**config.mk**
```make
export PLATFORM = asap7
export DESIGN_NAME = dcache_ctrl_flat
export DESIGN_NICKNAME = d
export VERILOG_FILES = /design/src/rtl/dcache_ctrl_pkg.sv /design/src/rtl/dcache_ctrl_if.sv /design/src/rtl/dcache_array.sv /design/src/rtl/dcache_ctrl.sv /design/src/flat_wrapper.sv
export SDC_FILE = /design/constraint.sdc
export NUM_CORES = 1
export LEC_CHECK = 0
export BUFFER_PORTS_ARGS = -buffer_cell BUFx2_ASAP7_75t_R
export CAP_MARGIN = 5
export CELL_PAD_IN_SITES_DETAIL_PLACEMENT = 1
export CELL_PAD_IN_SITES_GLOBAL_PLACEMENT = 2
export CORE_AREA = 3 3 40.9 41.1
export CORNER = TC
export CTS_BUF_LIST = BUFx8_ASAP7_75t_R
export DETAILED_ROUTE_END_ITERATION = 8
export DIE_AREA = 0 0 43.9 44.1
export PLACE_DENSITY = 0.81
export SLEW_MARGIN = 40
export SYNTH_ARGS = -nofsm -noshare
export SYNTH_HDL_FRONTEND = slang
export SYNTH_HIERARCHICAL = 1
export SYNTH_MINIMUM_KEEP_SIZE = 0
export SYNTH_SLANG_ARGS = --single-unit
export TNS_END_PERCENT = 100
```
**constraint.sdc**
```tcl
# times in ps, capacitances in fF
create_clock -name i_clk -period 610 [get_ports i_clk]
set_input_delay 61 -clock i_clk [delete_from_list [all_inputs] [get_ports i_clk]]
set_output_delay 61 -clock i_clk [all_outputs]
set_load 2 [all_outputs]
```
**src/rtl/dcache_ctrl_pkg.sv**
```systemverilog
// rtl/dcache_ctrl_pkg.sv - shared states, defaults and helpers for the data cache controller
package dcache_ctrl_pkg;

   localparam int DC_LINES     = 4;
   localparam int DC_LINE_BITS = 128;
   localparam int DC_ADDR_W    = 32;

   localparam logic MEM_OP_FILL  = 1'b0;
   localparam logic MEM_OP_WBACK = 1'b1;

   typedef enum logic [1:0] {
      DC_IDLE  = 2'd0,
      DC_WBACK = 2'd1,
      DC_FILL  = 2'd2
   } dc_state_t;

   // Byte enables for a 16-byte line; word stores ignore the low two address bits.
   function automatic logic [15:0] dc_byte_en(input logic [3:0] offset, input logic is_byte);
      if (is_byte)
         return 16'h0001 << offset;
      else
         return 16'h000F << {offset[3:2], 2'b00};
   endfunction

endpackage

```
**src/rtl/dcache_ctrl_if.sv**
```systemverilog
// rtl/dcache_ctrl_if.sv - CPU-side request and line memory port of the data cache
interface dcache_ctrl_if #(
   parameter int ADDR_W    = 32,
   parameter int LINE_BITS = 128
) ();

   logic [ADDR_W-1:0]    cpu_addr;
   logic                 cpu_r_en;
   logic                 cpu_w_en;
   logic                 cpu_is_byte;
   logic [31:0]          cpu_wdata;
   logic [31:0]          cpu_rdata;
   logic                 block_pipe_data_cache;
   logic                 mem_req;
   logic                 mem_we;
   logic [ADDR_W-1:0]    mem_addr;
   logic [LINE_BITS-1:0] mem_wdata;
   logic [LINE_BITS-1:0] mem_rdata;
   logic                 mem_ack;

   modport master (
      output cpu_addr, cpu_r_en, cpu_w_en, cpu_is_byte, cpu_wdata,
      input  cpu_rdata, block_pipe_data_cache,
      input  mem_req, mem_we, mem_addr, mem_wdata,
      output mem_rdata, mem_ack
   );

   modport slave (
      input  cpu_addr, cpu_r_en, cpu_w_en, cpu_is_byte, cpu_wdata,
      output cpu_rdata, block_pipe_data_cache,
      output mem_req, mem_we, mem_addr, mem_wdata,
      input  mem_rdata, mem_ack
   );

endinterface

```
**src/rtl/dcache_array.sv**
```systemverilog
// rtl/dcache_array.sv - tag/valid/dirty and line storage with byte-lane store decode
module dcache_array
   import dcache_ctrl_pkg::*;
#(
   parameter int LINES     = DC_LINES,
   parameter int LINE_BITS = DC_LINE_BITS,
   parameter int IDX_W     = 2,
   parameter int TAG_W     = 26
) (
   input  logic                 i_clk,
   input  logic                 i_reset,
   input  logic [IDX_W-1:0]     i_idx,
   output logic                 o_valid,
   output logic                 o_dirty,
   output logic [TAG_W-1:0]     o_tag,
   output logic [LINE_BITS-1:0] o_line,
   input  logic                 i_cpu_we,
   input  logic [3:0]           i_offset,
   input  logic                 i_is_byte,
   input  logic [31:0]          i_wdata,
   input  logic                 i_fill_we,
   input  logic [TAG_W-1:0]     i_fill_tag,
   input  logic [LINE_BITS-1:0] i_fill_line,
   input  logic                 i_clr_dirty
);

   localparam int BYTES = LINE_BITS / 8;

   logic [LINE_BITS-1:0] r_data [LINES];
   logic [TAG_W-1:0]     r_tag  [LINES];
   logic [LINES-1:0]     r_valid;
   logic [LINES-1:0]     r_dirty;

   logic [BYTES-1:0]     w_be;
   logic [LINE_BITS-1:0] w_wline;

   assign w_be    = dc_byte_en(i_offset, i_is_byte);
   assign w_wline = i_is_byte ? {BYTES{i_wdata[7:0]}} : {(LINE_BITS/32){i_wdata}};

   assign o_valid = r_valid[i_idx];
   assign o_dirty = r_dirty[i_idx];
   assign o_tag   = r_tag[i_idx];
   assign o_line  = r_data[i_idx];

   // Data and tags carry no reset; valid gates every use of them.
   always_ff @(posedge i_clk) begin
      if (i_fill_we) begin
         r_data[i_idx] <= i_fill_line;
         r_tag[i_idx]  <= i_fill_tag;
      end else if (i_cpu_we) begin
         for (int b = 0; b < BYTES; b++) begin
            if (w_be[b])
               r_data[i_idx][8*b +: 8] <= w_wline[8*b +: 8];
         end
      end
   end

   always_ff @(posedge i_clk) begin
      if (i_reset) begin
         r_valid <= '0;
         r_dirty <= '0;
      end else if (i_fill_we) begin
         r_valid[i_idx] <= 1'b1;
         r_dirty[i_idx] <= 1'b0;
      end else if (i_cpu_we) begin
         r_dirty[i_idx] <= 1'b1;
      end else if (i_clr_dirty) begin
         r_dirty[i_idx] <= 1'b0;
      end
   end

endmodule

```
**src/rtl/dcache_ctrl.sv**
```systemverilog
// rtl/dcache_ctrl.sv - direct-mapped write-back data cache controller and pipeline stall source
module dcache_ctrl
   import dcache_ctrl_pkg::*;
#(
   parameter int LINES     = DC_LINES,
   parameter int LINE_BITS = DC_LINE_BITS,
   parameter int ADDR_W    = DC_ADDR_W
) (
   input  logic         i_clk,
   input  logic         i_reset,
   dcache_ctrl_if.slave bus
);

   localparam int IDX_W = $clog2(LINES);
   localparam int TAG_W = ADDR_W - 4 - IDX_W;

   dc_state_t         r_state;
   logic              r_mem_req;
   logic              r_mem_we;
   logic [ADDR_W-1:0] r_mem_addr;

   logic [IDX_W-1:0]     w_idx;
   logic [TAG_W-1:0]     w_tag;
   logic                 w_valid;
   logic                 w_dirty;
   logic [TAG_W-1:0]     w_line_tag;
   logic [LINE_BITS-1:0] w_line;
   logic                 w_req;
   logic                 w_hit;
   logic                 w_idle;
   logic                 w_ack;
   logic                 w_cpu_we;
   logic                 w_fill_we;
   logic                 w_clr_dirty;
   logic [31:0]          w_word;
   logic [7:0]           w_byte;

   assign w_idx  = bus.cpu_addr[4+IDX_W-1:4];
   assign w_tag  = bus.cpu_addr[ADDR_W-1:4+IDX_W];
   assign w_req  = bus.cpu_r_en || bus.cpu_w_en;
   assign w_hit  = w_valid && (w_line_tag == w_tag);
   assign w_idle = (r_state == DC_IDLE);
   assign w_ack  = bus.mem_ack && r_mem_req;

   // A request with both enables high is a store.
   assign w_cpu_we    = w_idle && w_hit && bus.cpu_w_en && !i_reset;
   assign w_fill_we   = (r_state == DC_FILL) && w_ack && !i_reset;
   assign w_clr_dirty = (r_state == DC_WBACK) && w_ack;

   dcache_array #(
      .LINES     (LINES),
      .LINE_BITS (LINE_BITS),
      .IDX_W     (IDX_W),
      .TAG_W     (TAG_W)
   ) u_array (
      .i_clk       (i_clk),
      .i_reset     (i_reset),
      .i_idx       (w_idx),
      .o_valid     (w_valid),
      .o_dirty     (w_dirty),
      .o_tag       (w_line_tag),
      .o_line      (w_line),
      .i_cpu_we    (w_cpu_we),
      .i_offset    (bus.cpu_addr[3:0]),
      .i_is_byte   (bus.cpu_is_byte),
      .i_wdata     (bus.cpu_wdata),
      .i_fill_we   (w_fill_we),
      .i_fill_tag  (w_tag),
      .i_fill_line (bus.mem_rdata),
      .i_clr_dirty (w_clr_dirty)
   );

   assign w_word = w_line[32*bus.cpu_addr[3:2] +: 32];
   assign w_byte = w_word[8*bus.cpu_addr[1:0] +: 8];

   always_comb begin
      bus.cpu_rdata = 32'd0;
      if (w_idle && w_hit && bus.cpu_r_en && !bus.cpu_w_en)
         bus.cpu_rdata = bus.cpu_is_byte ? {24'd0, w_byte} : w_word;
   end

   // The stall must rise in the miss cycle itself, so it is not registered.
   assign bus.block_pipe_data_cache = !w_idle || (w_req && !w_hit);

   assign bus.mem_req   = r_mem_req;
   assign bus.mem_we    = r_mem_we;
   assign bus.mem_addr  = r_mem_addr;
   assign bus.mem_wdata = w_line;

   always_ff @(posedge i_clk) begin
      if (i_reset) begin
         r_state    <= DC_IDLE;
         r_mem_req  <= 1'b0;
         r_mem_we   <= 1'b0;
         r_mem_addr <= '0;
      end else begin
         case (r_state)
            DC_IDLE: begin
               if (w_req && !w_hit) begin
                  r_mem_req <= 1'b1;
                  if (w_valid && w_dirty) begin
                     r_state    <= DC_WBACK;
                     r_mem_we   <= MEM_OP_WBACK;
                     r_mem_addr <= {w_line_tag, w_idx, 4'b0000};
                  end else begin
                     r_state    <= DC_FILL;
                     r_mem_we   <= MEM_OP_FILL;
                     r_mem_addr <= {w_tag, w_idx, 4'b0000};
                  end
               end
            end
            DC_WBACK: begin
               if (w_ack) begin
                  r_state    <= DC_FILL;
                  r_mem_we   <= MEM_OP_FILL;
                  r_mem_addr <= {w_tag, w_idx, 4'b0000};
               end
            end
            DC_FILL: begin
               if (w_ack) begin
                  r_state   <= DC_IDLE;
                  r_mem_req <= 1'b0;
                  r_mem_we  <= 1'b0;
               end
            end
            default: begin
               r_state   <= DC_IDLE;
               r_mem_req <= 1'b0;
               r_mem_we  <= 1'b0;
            end
         endcase
      end
   end

endmodule

```
**src/flat_wrapper.sv**
```systemverilog
// flat-port wrapper written by rule: the top's interface ports become plain ports
module dcache_ctrl_flat import dcache_ctrl_pkg::*;
#(
   parameter int LINES     = DC_LINES,
   parameter int LINE_BITS = DC_LINE_BITS,
   parameter int ADDR_W    = DC_ADDR_W
)
  (i_clk, i_reset, bus_cpu_addr, bus_cpu_r_en, bus_cpu_w_en, bus_cpu_is_byte, bus_cpu_wdata, bus_cpu_rdata, bus_block_pipe_data_cache, bus_mem_req, bus_mem_we, bus_mem_addr, bus_mem_wdata, bus_mem_rdata, bus_mem_ack);
  dcache_ctrl_if #(.ADDR_W(ADDR_W), .LINE_BITS(LINE_BITS)) bus_i ();
  input  logic i_clk;
  input  logic i_reset;
  input wire logic [$bits(bus_i.cpu_addr)-1:0] bus_cpu_addr;
  input wire logic [$bits(bus_i.cpu_r_en)-1:0] bus_cpu_r_en;
  input wire logic [$bits(bus_i.cpu_w_en)-1:0] bus_cpu_w_en;
  input wire logic [$bits(bus_i.cpu_is_byte)-1:0] bus_cpu_is_byte;
  input wire logic [$bits(bus_i.cpu_wdata)-1:0] bus_cpu_wdata;
  output wire logic [$bits(bus_i.cpu_rdata)-1:0] bus_cpu_rdata;
  output wire logic [$bits(bus_i.block_pipe_data_cache)-1:0] bus_block_pipe_data_cache;
  output wire logic [$bits(bus_i.mem_req)-1:0] bus_mem_req;
  output wire logic [$bits(bus_i.mem_we)-1:0] bus_mem_we;
  output wire logic [$bits(bus_i.mem_addr)-1:0] bus_mem_addr;
  output wire logic [$bits(bus_i.mem_wdata)-1:0] bus_mem_wdata;
  input wire logic [$bits(bus_i.mem_rdata)-1:0] bus_mem_rdata;
  input wire logic [$bits(bus_i.mem_ack)-1:0] bus_mem_ack;
  assign bus_i.cpu_addr = bus_cpu_addr;
  assign bus_i.cpu_r_en = bus_cpu_r_en;
  assign bus_i.cpu_w_en = bus_cpu_w_en;
  assign bus_i.cpu_is_byte = bus_cpu_is_byte;
  assign bus_i.cpu_wdata = bus_cpu_wdata;
  assign bus_cpu_rdata = bus_i.cpu_rdata;
  assign bus_block_pipe_data_cache = bus_i.block_pipe_data_cache;
  assign bus_mem_req = bus_i.mem_req;
  assign bus_mem_we = bus_i.mem_we;
  assign bus_mem_addr = bus_i.mem_addr;
  assign bus_mem_wdata = bus_i.mem_wdata;
  assign bus_i.mem_rdata = bus_mem_rdata;
  assign bus_i.mem_ack = bus_mem_ack;
  dcache_ctrl #(.LINES(LINES), .LINE_BITS(LINE_BITS), .ADDR_W(ADDR_W)) u_core (.i_clk(i_clk), .i_reset(i_reset), .bus(bus_i));
endmodule
```
**asap7_excerpts/config.mk**
```make
# Some lines of asap7/config.mk
# A value set with ?= is a default, which the design's own settings replace.
export DONT_USE_CELLS          = *x1p*_ASAP7* *xp*_ASAP7*
export DONT_USE_CELLS          += SDF* ICG*
export IO_PLACER_H             ?= M4
export IO_PLACER_V             ?= M5
export PLACE_DENSITY ?= 0.60
export MIN_ROUTING_LAYER       ?= M2
export MIN_CLK_ROUTING_LAYER   ?= M4
export MAX_ROUTING_LAYER       ?= M7
```
**asap7_excerpts/tech.lef**
```lef
# Some lines of asap7/lef/asap7_tech_1x_201209.lef
LAYER M1
  TYPE ROUTING ;
  DIRECTION VERTICAL ;
  PITCH 0.036 ;
  WIDTH 0.018 ;
END M1
LAYER M2
  TYPE ROUTING ;
  DIRECTION HORIZONTAL ;
  WIDTH 0.018 ;
  PITCH 0.045 0.036 ;
END M2
LAYER M3
  TYPE ROUTING ;
  DIRECTION VERTICAL ;
  PITCH 0.036 ;
  WIDTH 0.018 ;
END M3
LAYER M4
  TYPE ROUTING ;
  DIRECTION HORIZONTAL ;
  PITCH 0.048 ;
  WIDTH 0.024 ;
END M4
LAYER M5
  TYPE ROUTING ;
  DIRECTION VERTICAL ;
  PITCH 0.048 ;
  WIDTH 0.024 ;
END M5
LAYER M6
  TYPE ROUTING ;
  DIRECTION HORIZONTAL ;
  PITCH 0.064 ;
  WIDTH 0.032 ;
END M6
LAYER M7
  TYPE ROUTING ;
  DIRECTION VERTICAL ;
  PITCH 0.064 ;
  WIDTH 0.032 ;
  TYPE ROUTING ;
  DIRECTION VERTICAL ;
END M7
# Some lines of asap7/lef/asap7sc7p5t_28_R_1x_220121a.lef
SITE asap7sc7p5t
  CLASS CORE ;
  SIZE 0.054 BY 0.270 ;
END asap7sc7p5t
```
**asap7_excerpts/setRC.tcl**
```tcl
# Some lines of asap7/setRC.tcl
# Resistance in kohm and capacitance in fF, per um of wire. Final timing uses extracted values instead.
set_layer_rc -layer M2 -resistance 4.62311E-02 -capacitance 1.84542E-01
set_layer_rc -layer M3 -resistance 3.63251E-02 -capacitance 1.53955E-01
set_layer_rc -layer M4 -resistance 2.03083E-02 -capacitance 1.89434E-01
set_layer_rc -layer M5 -resistance 1.93005E-02 -capacitance 1.71593E-01
set_layer_rc -layer M6 -resistance 1.18619E-02 -capacitance 1.76146E-01
set_layer_rc -layer M7 -resistance 1.25311E-02 -capacitance 1.47030E-01
set_wire_rc -signal -resistance 3.23151E-02 -capacitance 1.73323E-01
set_wire_rc -clock -resistance 5.13971E-02 -capacitance 1.44549E-01
```
**asap7_excerpts/cells.lib**
```liberty
/* Parts of the Liberty data used for synthesis and timing (excerpt, values as in the source).
   Cells: for some kinds of gate, the type with the most total area after synthesis (run 1). It also
   covers part of the worst setup path after layout (run 1). Some of that path's arcs have their
   delay table, in full. Of an arc's conditions, only those that set its delay on the path are kept.
   Further tables are examples, with their first few index points only. All files have the units and
   conditions of the first. Everything else is left out. */
/* asap7/lib/NLDM/asap7sc7p5t_AO_RVT_TT_nldm_211120.lib.gz */
library (asap7sc7p5t_AO_RVT_TT_nldm_211120) {
  delay_model : table_lookup;
  capacitive_load_unit (1,ff);
  leakage_power_unit : "1pW";
  time_unit : "1ps";
  voltage_unit : "1V";
  input_threshold_pct_fall : 50;
  input_threshold_pct_rise : 50;
  nom_temperature : 25;
  nom_voltage : 0.7;
  output_threshold_pct_fall : 50;
  output_threshold_pct_rise : 50;
  slew_lower_threshold_pct_fall : 10;
  slew_lower_threshold_pct_rise : 10;
  slew_upper_threshold_pct_fall : 90;
  slew_upper_threshold_pct_rise : 90;
  operating_conditions (PVT_0P7V_25C) {
    process : 1;
    temperature : 25;
    voltage : 0.7;
  }
  lu_table_template (delay_template_7x7_x1) {
    variable_1 : input_net_transition;
    variable_2 : total_output_net_capacitance;
  }
  cell (AO21x1_ASAP7_75t_R) {
    area : 0.08748;
    pin (Y) {
      direction : output;
      function : "(A1 * A2) + (B)";
      timing () {
        related_pin : "B";
        timing_sense : positive_unate;
        timing_type : combinational;
        when : "(!A1 * A2)";
        cell_rise (delay_template_7x7_x1) {
          index_1 ("5, 10, 20, 40, 80, 160, 320");
          index_2 ("0.72, 1.44, 2.88, 5.76, 11.52, 23.04, 46.08");
          values ( \
            "13.7514, 16.8361, 22.6744, 34.1131, 56.8478, 102.229, 192.947", \
            "15.5146, 18.6053, 24.4576, 35.9069, 58.6537, 104.035, 194.757", \
            "18.483, 21.5831, 27.4473, 38.9215, 61.6826, 107.088, 197.803", \
            "22.6296, 25.7789, 31.7062, 43.225, 65.9805, 111.4, 202.116", \
            "28.2606, 31.4882, 37.377, 48.9099, 71.7842, 117.224, 207.939", \
            "35.554, 38.9825, 44.9759, 56.4801, 79.2972, 124.937, 215.767", \
            "44.4972, 48.3504, 54.6345, 66.1689, 88.9844, 134.457, 225.524" \
          );
        }
      }
    }
    pin (A1) {
      direction : input;
      capacitance : 0.556025;
    }
    pin (A2) {
      direction : input;
      capacitance : 0.57002;
    }
    pin (B) {
      direction : input;
      capacitance : 0.570737;
    }
  }
}
/* asap7/lib/NLDM/asap7sc7p5t_INVBUF_RVT_TT_nldm_220122.lib.gz */
library (asap7sc7p5t_INVBUF_RVT_TT_nldm_211120) {
  lu_table_template (delay_template_7x7_x1) {
    variable_1 : input_net_transition;
    variable_2 : total_output_net_capacitance;
  }
  cell (BUFx12f_ASAP7_75t_R) {
    area : 0.26244;
    pin (Y) {
      direction : output;
      function : "A";
      timing () {
        related_pin : "A";
        timing_sense : positive_unate;
        timing_type : combinational;
        cell_fall (delay_template_7x7_x1) {
          index_1 ("5, 10, 20, 40, 80, 160, 320");
          index_2 ("5.76, 11.52, 23.04, 46.08, 92.16, 184.32, 368.64");
          values ( \
            "16.2531, 18.6136, 22.5512, 29.5339, 42.7988, 68.9533, 121.104", \
            "18.1214, 20.4883, 24.4453, 31.4325, 44.7167, 70.8636, 122.995", \
            "21.6225, 23.9807, 27.9103, 34.9016, 48.1752, 74.3416, 126.496", \
            "27.5888, 30.0249, 34.0631, 41.1239, 54.4568, 80.5981, 132.747", \
            "35.7581, 38.3931, 42.6129, 49.87, 63.2443, 89.4197, 141.538", \
            "46.9161, 49.8208, 54.4359, 61.9201, 75.4442, 101.596, 153.748", \
            "62.2664, 65.6266, 70.7808, 78.7848, 92.6449, 118.666, 170.649" \
          );
        }
      }
    }
    pin (A) {
      direction : input;
      capacitance : 2.34288;
    }
  }
}
/* asap7/lib/NLDM/asap7sc7p5t_OA_RVT_TT_nldm_211120.lib.gz */
library (asap7sc7p5t_OA_RVT_TT_nldm_211120) {
  power_lut_template (power_template_7x7_x1) {
    variable_1 : input_transition_time;
    variable_2 : total_output_net_capacitance;
  }
  cell (OAI22x1_ASAP7_75t_R) {
    area : 0.1458;
    leakage_power () {
      value : 175.944;
    }
    pin (Y) {
      direction : output;
      function : "(!A1 * !A2) + (!B1 * !B2)";
      internal_power () {
        related_pin : "B2";
        when : "(!A1 * A2 * !B1)";
        rise_power (power_template_7x7_x1) {
          index_1 ("5, 10");
          index_2 ("0.72, 1.44");
          values ( \
            "0.38288, 0.383716", \
            "0.376819, 0.376965" \
          );
        }
      }
    }
    pin (A1) {
      direction : input;
      capacitance : 1.07027;
    }
    pin (A2) {
      direction : input;
      capacitance : 1.2082;
    }
    pin (B1) {
      direction : input;
      capacitance : 0.978748;
    }
    pin (B2) {
      direction : input;
      capacitance : 1.12179;
    }
  }
}
/* asap7/lib/NLDM/asap7sc7p5t_SEQ_RVT_TT_nldm_220123.lib */
library (asap7sc7p5t_SEQ_RVT_TT_nldm_220123) {
  power_lut_template (passive_power_template_7x1) {
    variable_1 : input_transition_time;
  }
  cell (DFFHQNx1_ASAP7_75t_R) {
    area : 0.2916;
    leakage_power () {
      value : 229.737;
    }
    pin (QN) {
      direction : output;
      function : "IQN";
    }
    pin (CLK) {
      direction : input;
      capacitance : 0.474736;
      internal_power () {
        when : "(!D * !QN)";
        fall_power (passive_power_template_7x1) {
          index_1 ("5, 10");
          values ( \
            "0.573837, 0.570405" \
          );
        }
      }
    }
    pin (D) {
      direction : input;
      capacitance : 0.558822;
    }
    ff (IQN,IQNN) {
      clocked_on : "CLK";
      next_state : "!D";
    }
  }
}
/* asap7/lib/NLDM/asap7sc7p5t_SIMPLE_RVT_TT_nldm_211120.lib.gz */
library (asap7sc7p5t_SIMPLE_RVT_TT_nldm_211120) {
  cell (NAND2x1_ASAP7_75t_R) {
    area : 0.08748;
    leakage_power () {
      value : 91.2355;
    }
    pin (Y) {
      direction : output;
      function : "(!A) + (!B)";
    }
    pin (A) {
      direction : input;
      capacitance : 0.990183;
    }
    pin (B) {
      direction : input;
      capacitance : 0.990331;
    }
  }
}
```
# ---- Word-level counts from Yosys, hierarchy flattened
# Memories as Yosys holds them, arrays and structs flattened.
# Index checks and enable logic that the tools add are counted.
dict set report totals {
  ff_bits 44
  memories 2
  elab_cells 179
  ram_bits 616
  input_bits 198
  out_inout_bits 195
}
dict set report classes {
  muxes 110
  order_cmp 2
  shift 4
  n_eq_ne 7
  reduce_logical 27
  bitwise_logic 21
}
# name words word_bits read_ports rd_clocked_by_memory_dff write_ports line
set mem_list {}
lappend mem_list {u_core.u_array.r_data 4 128 1 0 1 dcache_array.sv:29} ;# logic [LINE_BITS-1:0] r_data [LINES];
lappend mem_list {u_core.u_array.r_tag 4 26 1 0 1 dcache_array.sv:30} ;# logic [TAG_W-1:0] r_tag [LINES];
# op n
set op_table {}
lappend op_table {{32-bit two-way mux} 5}
lappend op_table {{128-bit two-way mux} 1}
lappend op_table {{8-bit two-way mux} 16}
lappend op_table {{128-bit by 8-bit variable part select with 32-bit output} 1}
lappend op_table {{1-bit two-way mux} 73}
lappend op_table {{32-bit case mux with 2 select lines} 1}
lappend op_table {{32-bit by 6-bit variable part select with 8-bit output} 1}
lappend op_table {{26-bit equality test} 1}
lappend op_table {{16-bit two-way mux} 1}
lappend op_table {{1-bit bitwise OR} 16}
lappend op_table {{1-bit by 4-bit left shift with 16-bit output, first input constant} 1}
lappend op_table {{4-bit by 4-bit left shift with 16-bit output, first input constant} 1}
lappend op_table {{1-bit logical AND} 13}
lappend op_table {{4-bit two-way mux} 3}
lappend op_table {{3-bit AND reduction} 3}
lappend op_table {{2-bit two-way mux} 4}
lappend op_table {{4-bit bitwise OR} 2}
lappend op_table {{2-bit by 1-bit != test with 1-bit output, second input constant} 3}
lappend op_table {{2-bit case mux with 3 select lines} 1}
lappend op_table {{4-bit AND} 1}
lappend op_table {{1-bit binary-select mux with 2-bit select} 2}
lappend op_table {{1-bit zero test} 4}
lappend op_table {{4-bit inverter} 1}
lappend op_table {{2-bit by 3-bit < comparator with 1-bit output, second input constant} 1}
lappend op_table {{14 further kinds} 15}

# ---- Depth between registers and ports, before layout
# Gate-level depths: netlist (run 1).
dict set report depth {
  ltp_word 10
  mapped_depth 22
  depth_no_buf 14
}

# ---- Modules after synthesis
# Netlist (run 1), hierarchy kept.
# module instances seq_area_each_um2 area_per_inst_um2 cells_per_inst
set by_module_without_submodules {}
lappend by_module_without_submodules {dcache_array 1 181.958 440.331 3050}
lappend by_module_without_submodules {dcache_ctrl 1 9.040 59.166 538}

# ---- Worst setup path after synthesis (run 1)
# No wires, ideal clock.
dict set report synth_timing {
  path_type {in2reg}
  from {input bus_cpu_addr[4]}
  to {memory u_core.u_array.r_data[1][15]}
  t_arrival_ps 638.5
  slack_ps -50.1
  path_buffers 8
  setup_ps 21.5
  cell_stages 21
  required_time_ps 588.5
  cell_sequence {BUFx3 BUFx3 BUFx2 NAND2x1 OA211x2 AO21x1 AO21x1 OR4x1 OR5x1 OR4x1 BUFx3 BUFx2 INVx1 AND3x1 INVx2 BUFx3 OR3x1 BUFx6f BUFx12f OA31x2 OAI22x1}
}
dict set report synth_between {
  elab_chain_cells 10
  word_cells_on_any_way 13
  classes_between {eq/ne (1); mux (6); bitwise (1); reduce/logical (4); memory (1)}
}
# element line
set synth_lines {}
lappend synth_lines {{start: declaration} flat_wrapper.sv:12} ;# input wire logic [$bits(bus_i.cpu_addr)-1:0] bus_cpu_addr;
lappend synth_lines {{memory 4 x 26 bit *} n/a}
lappend synth_lines {{named net u_core.w_line_tag[21]} dcache_ctrl.sv:26} ;# logic [TAG_W-1:0] w_line_tag;
lappend synth_lines {{26-bit equality test *} dcache_ctrl.sv:41} ;# assign w_hit = w_valid && (w_line_tag == w_tag);
lappend synth_lines {{1-bit logical AND *} dcache_ctrl.sv:41}
lappend synth_lines {{1-bit logical AND * (3 in a row)} dcache_ctrl.sv:46} ;# assign w_cpu_we = w_idle && w_hit && bus.cpu_w_en && !i_reset;
lappend synth_lines {{named net u_core.w_cpu_we} dcache_ctrl.sv:32} ;# logic w_cpu_we;
lappend synth_lines {{1-bit two-way mux *} dcache_array.sv:50} ;# end else if (i_cpu_we) begin
lappend synth_lines {{1-bit two-way mux *} dcache_array.sv:47} ;# if (i_fill_we) begin
lappend synth_lines {{1-bit two-way mux (not written as such) *} dcache_array.sv:53} ;# r_data[i_idx][8*b +: 8] <= w_wline[8*b +: 8];
lappend synth_lines {{8-bit two-way mux (no line) or 1-bit bitwise OR (tied branches)} n/a}
lappend synth_lines {{end: declaration} dcache_array.sv:29}
# The timed path passes the listed nets; every way through them passes the cells marked *. The select of a mux whose other input is x is not followed.

# ---- Final worst setup path (run 1)
dict set report layout_timing {
  from {input bus_cpu_addr[4]}
  to {output bus_cpu_rdata[4]}
}
dict set report layout_between {
  elab_chain_cells 7
  word_cells_on_any_way 13
  classes_between {eq/ne (1); shift (2); mux (4); reduce/logical (4); memory (2)}
}
# element line
set layout_lines {}
lappend layout_lines {{branches (longest 6 deep; another with memory 4 x 128 bit)} n/a}
lappend layout_lines {{32-bit two-way mux *} dcache_ctrl.sv:78} ;# if (w_idle && w_hit && bus.cpu_r_en && !bus.cpu_w_en)
lappend layout_lines {{end: declaration} flat_wrapper.sv:17} ;# output wire logic [$bits(bus_i.cpu_rdata)-1:0] bus_cpu_rdata;
# Every way passes the cells marked *. The select of a mux whose other input is x is not followed.

# ---- Cells and area after synthesis (run 1), for the excerpt's cell types
# cell_type n area_um2
set synth_cell_usage {}
lappend synth_cell_usage {DFFHQNx1 655 190.998}
lappend synth_cell_usage {OAI22x1 409 59.632}
lappend synth_cell_usage {NAND2x1 365 31.930}
lappend synth_cell_usage {AO21x1 266 23.270}
lappend synth_cell_usage {BUFx12f 4 1.050}
lappend synth_cell_usage {{types not in the excerpt (36)} 1889 192.616}
lappend synth_cell_usage {{all cells} 3588 499.496}

# ---- Slew, load and delay along the final worst setup path (run 1)
# Extracted parasitics: loads include the wires, and delays are computed at the effective capacitance, not at the whole load.
dict set report layout_path_start {
  path_type {in2out}
  port_arrival_ps 61.0
}
# cell_type pins edge_in_out input_wire_delay_ps in_slew_ps fanout output_load_fF cell_delay_ps t_out_ps
set layout_path_arcs {}
lappend layout_path_arcs {BUFx10 {A -> Y} {fall -> fall} 0.1 0.4 27 31.02 26.2 87.3}
lappend layout_path_arcs {BUFx12f {A -> Y} {fall -> fall} 10.0 44.8 5 4.33 27.9 125.2}
lappend layout_path_arcs {BUFx10 {A -> Y} {fall -> fall} 0.5 9.1 21 19.55 26.2 151.9}
lappend layout_path_arcs {BUFx24 {A -> Y} {fall -> fall} 7.6 33.7 58 59.09 35.6 195.1}
lappend layout_path_arcs {OA211x2 {A1 -> Y} {fall -> fall} 62.2 195.8 1 0.70 62.6 319.8}
lappend layout_path_arcs {AO21x2 {B -> Y} {fall -> fall} 0.1 15.8 2 2.99 31.7 351.6}
lappend layout_path_arcs {OR2x2 {B -> Y} {fall -> fall} 0.6 17.4 1 1.36 26.3 378.5}
lappend layout_path_arcs {OAI21x1 {B -> Y} {fall -> rise} 0.1 11.3 1 0.85 8.2 386.8}
lappend layout_path_arcs {AO21x2 {A2 -> Y} {rise -> rise} 0.1 33.7 2 3.10 32.3 419.2}
lappend layout_path_arcs {OR2x2 {B -> Y} {rise -> rise} 1.1 21.0 1 0.51 21.0 441.4}
lappend layout_path_arcs {OA211x2 {B -> Y} {rise -> rise} 0.0 9.7 1 0.66 25.8 467.2}
lappend layout_path_arcs {AO21x1 {B -> Y} {rise -> rise} 0.0 12.2 1 4.86 32.4 499.6}
lappend layout_path_arcs {AOI211x1 {A2 -> Y} {rise -> fall} 1.4 49.5 1 0.78 27.6 528.7}
lappend layout_path_arcs {BUFx3 {A -> Y} {fall -> fall} 0.1 30.1 1 3.02 27.4 556.1}
dict set report layout_capture {
  t_arrival_ps 556.8
  required_time_ps 549.0
  slack_ps -7.8
}

==> results of run 1 <==
power breakdown:
| group | switching (mW) | internal [mW] | total, mW |
|---|---|---|---|
| logic | 0.389 | 0.368 | 0.758 |
| registers | 0.137 | 1.56 | 1.70 |
| clock network | 0.517 | 0.596 | 1.11 |
| total | 1.04 | 2.52 | 3.57 |
worst max-delay path by stage:
stage | from | end | slack (ps)
floorplan | bus_cpu_addr[4] | u_core/u_array/r_data[1][15] | 2
global placement | bus_cpu_addr[4] | bus_cpu_rdata[1] | 8
detailed placement | bus_cpu_addr[4] | u_core/u_array/r_data[2][27] | 7
CTS | u_core/u_array/r_tag[1][11] | bus_cpu_rdata[10] | -2
global route | bus_cpu_addr[4] | bus_cpu_rdata[7] | -6
finish | bus_cpu_addr[4] | bus_cpu_rdata[4] | -8
layer usage:
metal	up-vias	routed length, µm	track usage (%)
M1	13600	-	-
M2	21800	6370	22.2
M3	2579	7940	19.4
M4	445	2370	5.29
M5	2	868	3.35
M6	0	5	0.0310
M7	-	0	0
cells by family (layout without fill, tap and decap cells):
family                 after synthesis  after routing  synth area share, %
AO/OA/AOI/OAI                     1461           1461                 38.4
XOR/XNOR                            12             12                0.385
buffers and inverters              668           1164                 8.72
flip-flops                         655            655                 38.2
other                                1              4              0.00876
AND/OR/NAND/NOR                    791            791                 14.2
repair_timing:
| action | CTS | global route |
|---|---|---|
| pin swaps | 3 | 29 |
| hold endpoints to repair | 341 | 0 |
| setup buffers | 14 | 15 |
| hold buffers | 95 | 0 |
| resized for setup | 19 | 55 |
| gates cloned | 0 | 6 |
| setup endpoints to repair | 24 | 32 |
worst reg2reg max path: cells and delay by family (launching register included):
family | cells | stage delay (ps)
buffers and inverters | 6 | 139
AOI/OAI and AO/OA | 5 | 156
DFF | 1 | 57
and+or+nand+nor | 6 | 217
per-stage QoR:
stage | TNS [ps] | setup WS, ps | hold WS, ps | power, mW
CTS | -11.6 | -1.99 | 0.204 | 3.55
global route | -54.8 | -5.59 | 1.42 | 3.65
global placement | 0 | 7.77 | 51.0 | 2.44
detailed placement | 0 | 6.55 | 51.4 | 2.45
finish | -27.4 | -7.75 | 10.5 | 3.57
floorplan | 0 | 1.84 | 49.7 | 2.25
flip-flops by register name, summed over array words and instances, names as in the netlist:
register,cells
u_core/u_array/r_dirty,4
u_core/r_state,2
u_core/u_array/r_valid,4
u_core/u_array/r_data,512
u_core/bus.mem_addr,28
u_core/u_array/r_tag,104
u_core/bus.mem_req,1
area by class of cell:
cell class              instances  share of cell area (%)
multi-input cells            2264                    46.9
flip-flops and latches        655                    33.7
repair buffers                708                    11.4
clock buffers                 103                    3.18
inverters                     298                    2.34
well taps                     351                    1.81
clock inverters                55                   0.725
tie cells                       4                  0.0309
cells in the final DEF (no fill, tap or decap), drive strengths merged:
cell type and instances:
AOI21 9, TIELO 4, OR3 36, OR2 194, NOR2 85, XOR2 12
INV 350, AND5 2, CKINVDC 3, NAND2 369, OR4 10, AO211 2
OAI22 409, OA31 94, AOI221 27, DFFHQN 655, AND2 32, AO21 266
BUF 811, AND3 57, OR5 4, AOI22 128, AOI211 14, NAND3 1
OAI21 231, AO32 1, OA211 228, AO22 4, AND4 1, OA21 30
AO222 12, AO31 1, AO221 5
==> results.py, run 1 <==
metrics = {
    "critical_path": {
        "crit_family": "compound AO/OA/AOI/OAI gates",
        "cp_slowest_cell": "OA211x2",
        "cp.depth": 14,
        "r2r_cells": 17,
        "cp-end-kind": "primary output",
        "crit_type": "in2out",
        "r2r_slack_ps": 20,
        "r2r-start": "u_core/u_array/r_tag[1][25]",
        "worstPathRequired_ps": 549,
        "critical_path.max_fanout": 58,
        "critical_path_buf_inv_count": 5,
        "crit_chain": "BUFx10 > BUFx12f > BUFx10 > BUFx24 > OA211x2 > AO21x2 > OR2x2 > OAI21x1 > AO21x2 > OR2x2 > OA211x2 > AO21x1 > AOI211x1 > BUFx3",
        "reg2reg_to": "u_core/u_array/r_data[2][28]",
        "crit_path_start_kind": "input port",
        "cp.arrival_ps": 557,
        "cpPeakStageDelay_ps": 63,
    },
    "routing": {
        "ant_nets": 0,
        "vias": 38400,
        "post_drt_via_cell_ratio": 8.66,
        "drt-total-wl_mm": 17.5,
        "drtPass1Iterations": 4,
        "drtIter0Drc": 704,
        "wl_per_cell_um": 3.95,
        "drc_errors": 0,
    },
    "place": {
        "placed_cells": 4139,
        "io_buffers": 388,
        "routabilityCongestion": 0.609,
        "hpwl_mm": 12.8,
        "dpl_cell_area_um2": 528,
    },
    "power_and_ir_drop": {
        "power_density_nw_per_um2": 6290,
        "leakage_nw": 514,
        "peakVddDrop_mv": 2.91,
    },
    "die": {
        "die_h_um": 44.1,
        "rows": 140,
        "die_w_um": 43.9,
        "initial_core_util_pct": 34.9,
        "coreArea_um2": 1430,
        "pin_count": 393,
        "die_area_um2": 1940,
    },
    "layout": {
        "seqCellArea_um2": 191,
        "finish.utilization_pct": 39.6,
        "antenna_cells": 0,
        "final_net_count": 4214,
        "stdcell_area_um2": 567,
        "multi_input_area_um2": 266,
        "n_fill_cell": 8236,
        "drive_gt1_share_pct": 36.9,
        "layout.cells.non_filler": 4438,
        "area_growth_pct": 13.5,
    },
    "sta": {
        "relSlewSlack_pct": 35.6,
        "fmax_ghz": 1.62,
        "finalHoldViolations": 0,
        "max_slew.worst_pin.slew_ps": 206,
        "slew_viol_final": 0,
        "finClkSkew_ps": 7.69,
        "finalSetupViolCount": 5,
        "period_share_pct": 101,
        "layout_min_cycle_time_ps": 618,
        "rsz0062_at_grt": "true",
        "setup_ws_ps": -7.75,
    },
    "logic_synthesis": {
        "synth_largest_area_cell": "DFFHQNx1",
        "synth.top_cell.area_share_pct": 38.2,
        "synth_area_um2": 499,
        "avgSynthCellArea_um2": 0.139,
        "ys_async_sr_fraction_pct": 0,
        "yosysMostFrequentCell": "DFFHQNx1",
        "ys.flop_type": "DFFHQNx1",
        "ys_warn_count": 34,
        "syn-instance-count": 3588,
        "yosysSeqAreaShare_pct": 38.2,
        "synthTopCellsByCount": "DFFHQNx1 (655), OAI22x1 (409), NAND2x1 (365), INVx1 (293), AO21x1 (266)",
        "ys_ff_latch": 655,
        "synth_area_leaders": "DFFHQNx1 (38%), OAI22x1 (12%), NAND2x1 (6.4%)",
        "ys_types": 41,
    },
    "clock_network": {
        "insertion_delay_ps": 100,
        "cts_tree": "done",
        "root_buffer": "BUFx8",
        "htree_levels": 3,
        "clkTransAtPathRegs_ps": 16,
        "clockBufferDepth": 3,
        "cts_inserted_buffers": 85,
        "cts_sinks": 655,
    },
    "worst_hold_path": {
        "min_path_cells": 4,
        "hold_start": "bus_cpu_addr[19]",
        "hp-class": "in2reg",
        "holdPathEnd": "u_core/u_array/r_tag[2][13]",
    },
    "status": {
        "status": "finished with violations",
        "violations": "setup timing",
    },
    "global_routing": {
        "grt_start_max_net_pins": 88,
        "grt_use_total_pct": 10.3,
        "gr-total-overflow": 0,
        "grt_pass1_vias": 33800,
        "grt_pass1_wl_mm": 23.9,
    },
    "flow_run": {
        "maxCapViolations": 0,
    },
}
No activity file was read; power rests on OpenSTA's default activity.
==> run 2, diff against run 1 <==
--- a/config.mk
+++ b/config.mk
@@ -12,10 +12,12 @@
 export CORE_AREA = 3 3 40.9 41.1
 export CORNER = TC
 export CTS_BUF_LIST = BUFx8_ASAP7_75t_R
+export CTS_CLUSTER_DIAMETER = 5
 export DETAILED_ROUTE_END_ITERATION = 8
 export DIE_AREA = 0 0 43.9 44.1
 export PLACE_DENSITY = 0.81
-export SLEW_MARGIN = 40
+export RECOVER_POWER = 25
+export SLEW_MARGIN = 20
 export SYNTH_ARGS = -nofsm -noshare
 export SYNTH_HDL_FRONTEND = slang
 export SYNTH_HIERARCHICAL = 1
==> run 2 against run 1 <==
Effect of this change: the flow still finishes with violations (setup timing); cell count is 0.79% higher; via count up 0.18%; design area rose by 0.66%; sequential share of layout area shrank 0.22 points; total power is 6.7% higher; worst setup slack lost 25 ps; global-route usage about the same; critical path depth unchanged; critical path type unchanged; critical endpoint unchanged; highest routed layer unchanged.
==> results.py, run 2 (synthesized netlist as in run 1, its figures left out) <==
metrics = {
    "sta": {
        "slew_viol_final": 0,
        "finalHoldViolations": 0,
        "holdWs_ps": 8.12,
        "setup_ws_ps": -32.9,
        "finalSetupViolCount": 8,
        "layout_min_cycle_time_ps": 643,
        "finClkSkew_ps": 8.20,
        "relSlewSlack_pct": 7.36,
        "period_share_pct": 105,
        "rsz0062_at_grt": "true",
        "fmax_ghz": 1.56,
        "max_slew.worst_pin.slew_ps": 296,
    },
    "layout": {
        "area_growth_pct": 14.3,
        "top_register": "u_core/u_array/r_data",
        "drive_gt1_share_pct": 37.4,
        "final_common_cell": "DFFHQNx1",
        "seqCellArea_um2": 191,
        "n_fill_cell": 8284,
        "layout.cells.non_filler": 4473,
        "final_net_count": 4229,
        "largest_reg_flops": 512,
        "layout.cells.most_common_list": "DFFHQNx1 (655), BUFx2 (473), OAI22x1 (409)",
        "antenna_cells": 0,
        "multi_input_area_um2": 265,
    },
    "critical_path": {
        "crit_type": "in2out",
        "cp.arrival_ps": 582,
        "critical_path.max_fanout": 55,
        "worstPathRequired_ps": 549,
        "cp-end-kind": "primary output",
        "crit_path_start_kind": "input port",
    },
    "power_and_ir_drop": {
        "p_comb_share_pct": 19.8,
        "internal_power_mw": 2.69,
        "p_clk_share_pct": 35.6,
        "p_seq_share_pct": 44.6,
        "leakage_nw": 517,
        "power_density_nw_per_um2": 6670,
        "peakVddDrop_mv": 4.55,
        "p_sw_share_pct": 29.3,
        "switching_power_mw": 1.12,
    },
    "routing": {
        "wl_per_cell_um": 3.91,
        "post_drt_via_cell_ratio": 8.60,
        "drtPass1Iterations": 4,
        "drtIter0Drc": 738,
        "ant_nets": 0,
        "vias": 38500,
        "drt-total-wl_mm": 17.5,
        "drc_errors": 0,
    },
    "global_routing": {
        "grt_use_total_pct": 10.3,
        "grt_start_max_net_pins": 138,
        "grt_pass1_wl_mm": 24.0,
        "gr-total-overflow": 0,
        "grt_pass1_vias": 33900,
    },
    "clock_network": {
        "cts_tree": "done",
        "insertion_delay_ps": 102,
        "htree_levels": 3,
        "cts_inserted_buffers": 107,
        "cts_sinks": 655,
        "root_buffer": "BUFx8",
        "clkTransAtPathRegs_ps": 15,
        "clockBufferDepth": 3,
    },
    "die": {
        "die_area_um2": 1940,
        "die_w_um": 43.9,
        "coreArea_um2": 1430,
        "die_h_um": 44.1,
        "initial_core_util_pct": 34.9,
        "pin_count": 393,
        "rows": 140,
    },
    "place": {
        "hpwl_mm": 12.6,
        "io_buffers": 388,
        "routabilityCongestion": 0.609,
        "placed_cells": 4131,
    },
    "worst_hold_path": {
        "hp-class": "in2reg",
    },
    "status": {
        "violations": "setup timing",
        "status": "finished with violations",
    },
    "flow_run": {
        "maxCapViolations": 0,
    },
}
-- run 2: changes by cell type in the layout (fill, tap and decap cells not counted), moves of 7 or more --
cell   delta
BUFx2    +15
BUFx8    +27
INVx1     -7
INVx2     -7
INVx3     +7
INVx4     +8
-- run 2: worst max-delay path, cell delays in order --
cell      delay [ps]
BUFx4             23
INVx4             19
BUFx12f           36
BUFx24            39
OA211x2           82
AO21x1            33
OR2x2             29
OAI21x1            8
AO21x1            33
OR2x2             24
OA211x2           26
AO21x1            29
AOI211x1          26
BUFx2             30
-- run 2: routing by layer --
layer  global-route usage, %  wire (µm)  part of all wire [%]
M6                         0         12                 0.069
M3                      19.7       7970                    45
M5                      3.34        874                   5.0
M2                      22.2       6340                    36
M7                         0          0                     0
M4                      5.21       2310                    13
-- run 2: through the flow --
stage | worst slack [ps] | cell area, µm² | total power [mW] | utilization [%] | setup TNS, ps
floorplan | 1.84 | 501 | 2.25 | - | 0
global placement | 7.77 | 526 | 2.44 | 36.8 | 0
detailed placement | 6.97 | 526 | 2.45 | 36.8 | 0
finish | -32.9 | 571 | 3.81 | 39.9 | -187
global route | -19.8 | 571 | 3.90 | 39.9 | -137
CTS | -0.536 | 566 | 3.79 | 39.6 | -2.01
-- run 2: final cells by class --
type                    instances  area share (%)
repair buffers                701            10.7
inverters                     298            2.33
clock inverters                70            1.23
multi-input cells            2264            46.5
clock buffers                 130            3.98
flip-flops and latches        655            33.5
tie cells                       4          0.0307
well taps                     351            1.79
-- run 2: path summary, 6_finish.rpt --
| path | start | end | slack (ps) | cells after the start |
|---|---|---|---|---|
| setup / recovery | bus_cpu_addr[5] | bus_cpu_rdata[4] | -33 | 14 |
| setup reg to reg | u_core/u_array/r_tag[1][11] | u_core/u_array/r_data[0][18] | 43 | 16 |
| hold reg to reg | u_core/u_array/r_tag[2][20] | u_core/u_array/r_tag[2][20] | 51 | 1 |
| hold / removal | bus_mem_rdata[80] | u_core/u_array/r_data[1][80] | 8 | 4 |
-- run 2: repair_timing --
item,CTS,global route
hold buffers,104,0
gates resized for setup,34,27
setup buffers,18,15
hold endpoints to repair,399,0
endpoints found under the setup margin,24,32
pin swaps,12,24
cloned,0,3
-- run 2: power groups by stage --
stage | clock network (mW) | logic (mW) | registers (mW)
finish | 1.36 | 0.754 | 1.70
global route | 1.41 | 0.783 | 1.70
CTS | 1.36 | 0.737 | 1.70
detailed placement | 0 | 0.713 | 1.73
global placement | 0 | 0.708 | 1.73
floorplan | 0 | 0.531 | 1.72
==> run 3, diff against run 2 <==
--- a/config.mk
+++ b/config.mk
@@ -9,13 +9,13 @@
 export CAP_MARGIN = 5
 export CELL_PAD_IN_SITES_DETAIL_PLACEMENT = 1
 export CELL_PAD_IN_SITES_GLOBAL_PLACEMENT = 2
-export CORE_AREA = 3 3 40.9 41.1
+export CORE_AREA = 3 3 39.9 40.1
 export CORNER = TC
 export CTS_BUF_LIST = BUFx8_ASAP7_75t_R
 export CTS_CLUSTER_DIAMETER = 5
 export DETAILED_ROUTE_END_ITERATION = 8
-export DIE_AREA = 0 0 43.9 44.1
-export PLACE_DENSITY = 0.81
+export DIE_AREA = 0 0 42.9 43.1
+export PLACE_DENSITY = 0.84
 export RECOVER_POWER = 25
 export SLEW_MARGIN = 20
 export SYNTH_ARGS = -nofsm -noshare
==> run 3 against run 2 <==
Effect of this change: the flow now finishes without violations; register-to-register slack lost 22 ps; critical path depth shrank 1; combinational power shrank 1%; flip-flop and latch count is the same; critical path type unchanged.
==> results.py, run 3 (synthesized netlist as in run 1, its figures left out) <==
metrics = {
    "status": {
        "status": "finished, final reports clean",
    },
    "routing": {
        "drtIter0Drc": 633,
        "ant_nets": 0,
        "vias": 38400,
        "drt-total-wl_mm": 17.3,
        "drtPass1Iterations": 4,
        "post_drt_via_cell_ratio": 8.63,
        "wl_per_cell_um": 3.88,
        "drc_errors": 0,
    },
    "sta": {
        "finClkSkew_ps": 10.8,
        "finalHoldViolations": 0,
        "max_slew.worst_pin.slew_ps": 300,
        "fmax_ghz": 1.64,
        "slew_viol_final": 0,
        "holdWs_ps": 8.52,
        "finalSetupViolCount": 0,
        "rsz0062_at_grt": "true",
        "period_share_pct": 99.8,
        "relSlewSlack_pct": 6.16,
        "layout_min_cycle_time_ps": 608,
    },
    "power_and_ir_drop": {
        "internal_power_mw": 2.68,
        "leakage_nw": 514,
        "p_sw_share_pct": 29.2,
        "power_density_nw_per_um2": 6680,
        "p_comb_share_pct": 19.6,
        "switching_power_mw": 1.11,
        "p_clk_share_pct": 35.6,
        "peakVddDrop_mv": 2.34,
        "p_seq_share_pct": 44.8,
    },
    "critical_path": {
        "crit_path_frequent_cell": "AO21x1",
        "crit_family": "compound AO/OA/AOI/OAI gates",
        "critical_path_buf_inv_count": 4,
        "cp.arrival_ps": 547,
        "r2r-start": "u_core/u_array/r_tag[1][21]",
        "crit_path_start_kind": "input port",
        "cpPeakStageDelay_ps": 47,
        "critical_path.max_fanout": 44,
        "crit_type": "in2out",
        "crit_chain": "BUFx8 > INVx4 > BUFx6f > OAI21x1 > AO21x1 > NAND2x1 > OA211x2 > AO21x1 > OR2x2 > OA211x2 > AO21x1 > AOI221x1 > BUFx2",
        "cp_slowest_cell": "BUFx6f",
        "cp-end-kind": "primary output",
        "startpoint": "bus_cpu_addr[4]",
        "worstPathRequired_ps": 549,
    },
    "die": {
        "pin_count": 393,
        "die_w_um": 42.9,
        "die_area_um2": 1850,
        "rows": 136,
        "die_h_um": 43.1,
        "initial_core_util_pct": 36.9,
        "coreArea_um2": 1350,
    },
    "layout": {
        "n_fill_cell": 7984,
        "antenna_cells": 0,
        "layout.cells.most_common_list": "DFFHQNx1 (655), BUFx2 (471), OAI22x1 (409)",
        "final_net_count": 4219,
        "layout.cells.non_filler": 4453,
        "seqCellArea_um2": 191,
        "multi_input_area_um2": 265,
        "top_register": "u_core/u_array/r_data",
        "final_common_cell": "DFFHQNx1",
        "largest_reg_flops": 512,
        "area_growth_pct": 13.7,
        "drive_gt1_share_pct": 37.0,
    },
    "global_routing": {
        "grt_pass1_vias": 33700,
        "grt_use_total_pct": 10.7,
        "grt_start_max_net_pins": 91,
        "gr-total-overflow": 0,
        "grt_pass1_wl_mm": 23.8,
    },
    "clock_network": {
        "htree_levels": 3,
        "clockBufferDepth": 3,
        "clkTransAtPathRegs_ps": 13,
        "cts_tree": "done",
        "root_buffer": "BUFx8",
        "insertion_delay_ps": 104,
        "cts_inserted_buffers": 108,
        "cts_sinks": 655,
    },
    "place": {
        "placed_cells": 4118,
        "routabilityCongestion": 0.612,
        "hpwl_mm": 12.5,
        "io_buffers": 388,
    },
    "worst_hold_path": {
        "hp-class": "in2reg",
        "hold_start": "bus_cpu_addr[21]",
    },
    "flow_run": {
        "maxCapViolations": 0,
    },
}
## run 3: cell type report
type                    count  share of cell area, %
clock buffers             130                   4.01
clock inverters            71                   1.21
inverters                 298                   2.33
multi-input cells        2264                   46.7
flip-flops and latches    655                   33.6
well taps                 341                   1.75
tie cells                   4                 0.0308
repair buffers            690                   10.3
## run 3: worst register-to-register path, stage by stage, from the launching register on
cell and delay [ps]:
DFFHQNx1 57, NAND2x1 11, OA211x2 40, AO21x2 31
AO21x1 23, OR4x1 37, OR5x1 38, OR4x1 56
BUFx3 32, INVx1 14, AND3x4 34, INVx2 22
OR4x1 45, BUFx6f 26, OA31x2 87, OAI22x1 18
## run 3: metrics by stage
step | power, mW | util (%) | setup WS, ps | area, µm² | setup TNS (ps)
floorplan | 2.25 | - | 1.84 | 501 | 0
global placement | 2.44 | 38.8 | -17.1 | 525 | -3144
detailed placement | 2.45 | 38.8 | -19.5 | 525 | -3251
CTS | 3.79 | 41.9 | -6.38 | 566 | -73.4
global route | 3.88 | 42.0 | -11.3 | 568 | -187
finish | 3.79 | 42.0 | 1.51 | 568 | 0
## run 3: what timing repair did
action / in CTS / in global routing
setup endpoints to repair: 32 / 32
gates cloned: 2 / 0
setup buffers: 14 / 12
pin swaps: 22 / 9
hold buffers: 107 / 0
endpoints found under the hold margin: 397 / 0
resized for setup: 61 / 11
## run 3: path summary, 6_finish.rpt
path                                  end  slack (ps)  depth (start not counted)
min           u_core/u_array/r_tag[3][15]           9                          3
min reg2reg    u_core/u_array/r_tag[2][9]          52                          1
max reg2reg  u_core/u_array/r_data[1][44]          21                         15
max                      bus_cpu_rdata[7]           2                         13
## run 3: power by group through the flow
stage                     clock network (mW)  logic (mW)  registers (mW)
after CTS                               1.36       0.738            1.70
final                                   1.35       0.745            1.70
after floorplan                            0       0.531            1.72
after global placement                     0       0.711            1.73
after global routing                    1.40       0.773            1.71
after detailed placement                   0       0.716            1.73
## run 3: layer usage
layer	GRT usage [%]	wire (µm)	vias up
M3	21.1	8080	2663
M6	0	4	0
M1	-	-	13600
M4	5.14	2200	415
M7	0	0	-
M5	2.85	730	6
M2	23.1	6280	21700
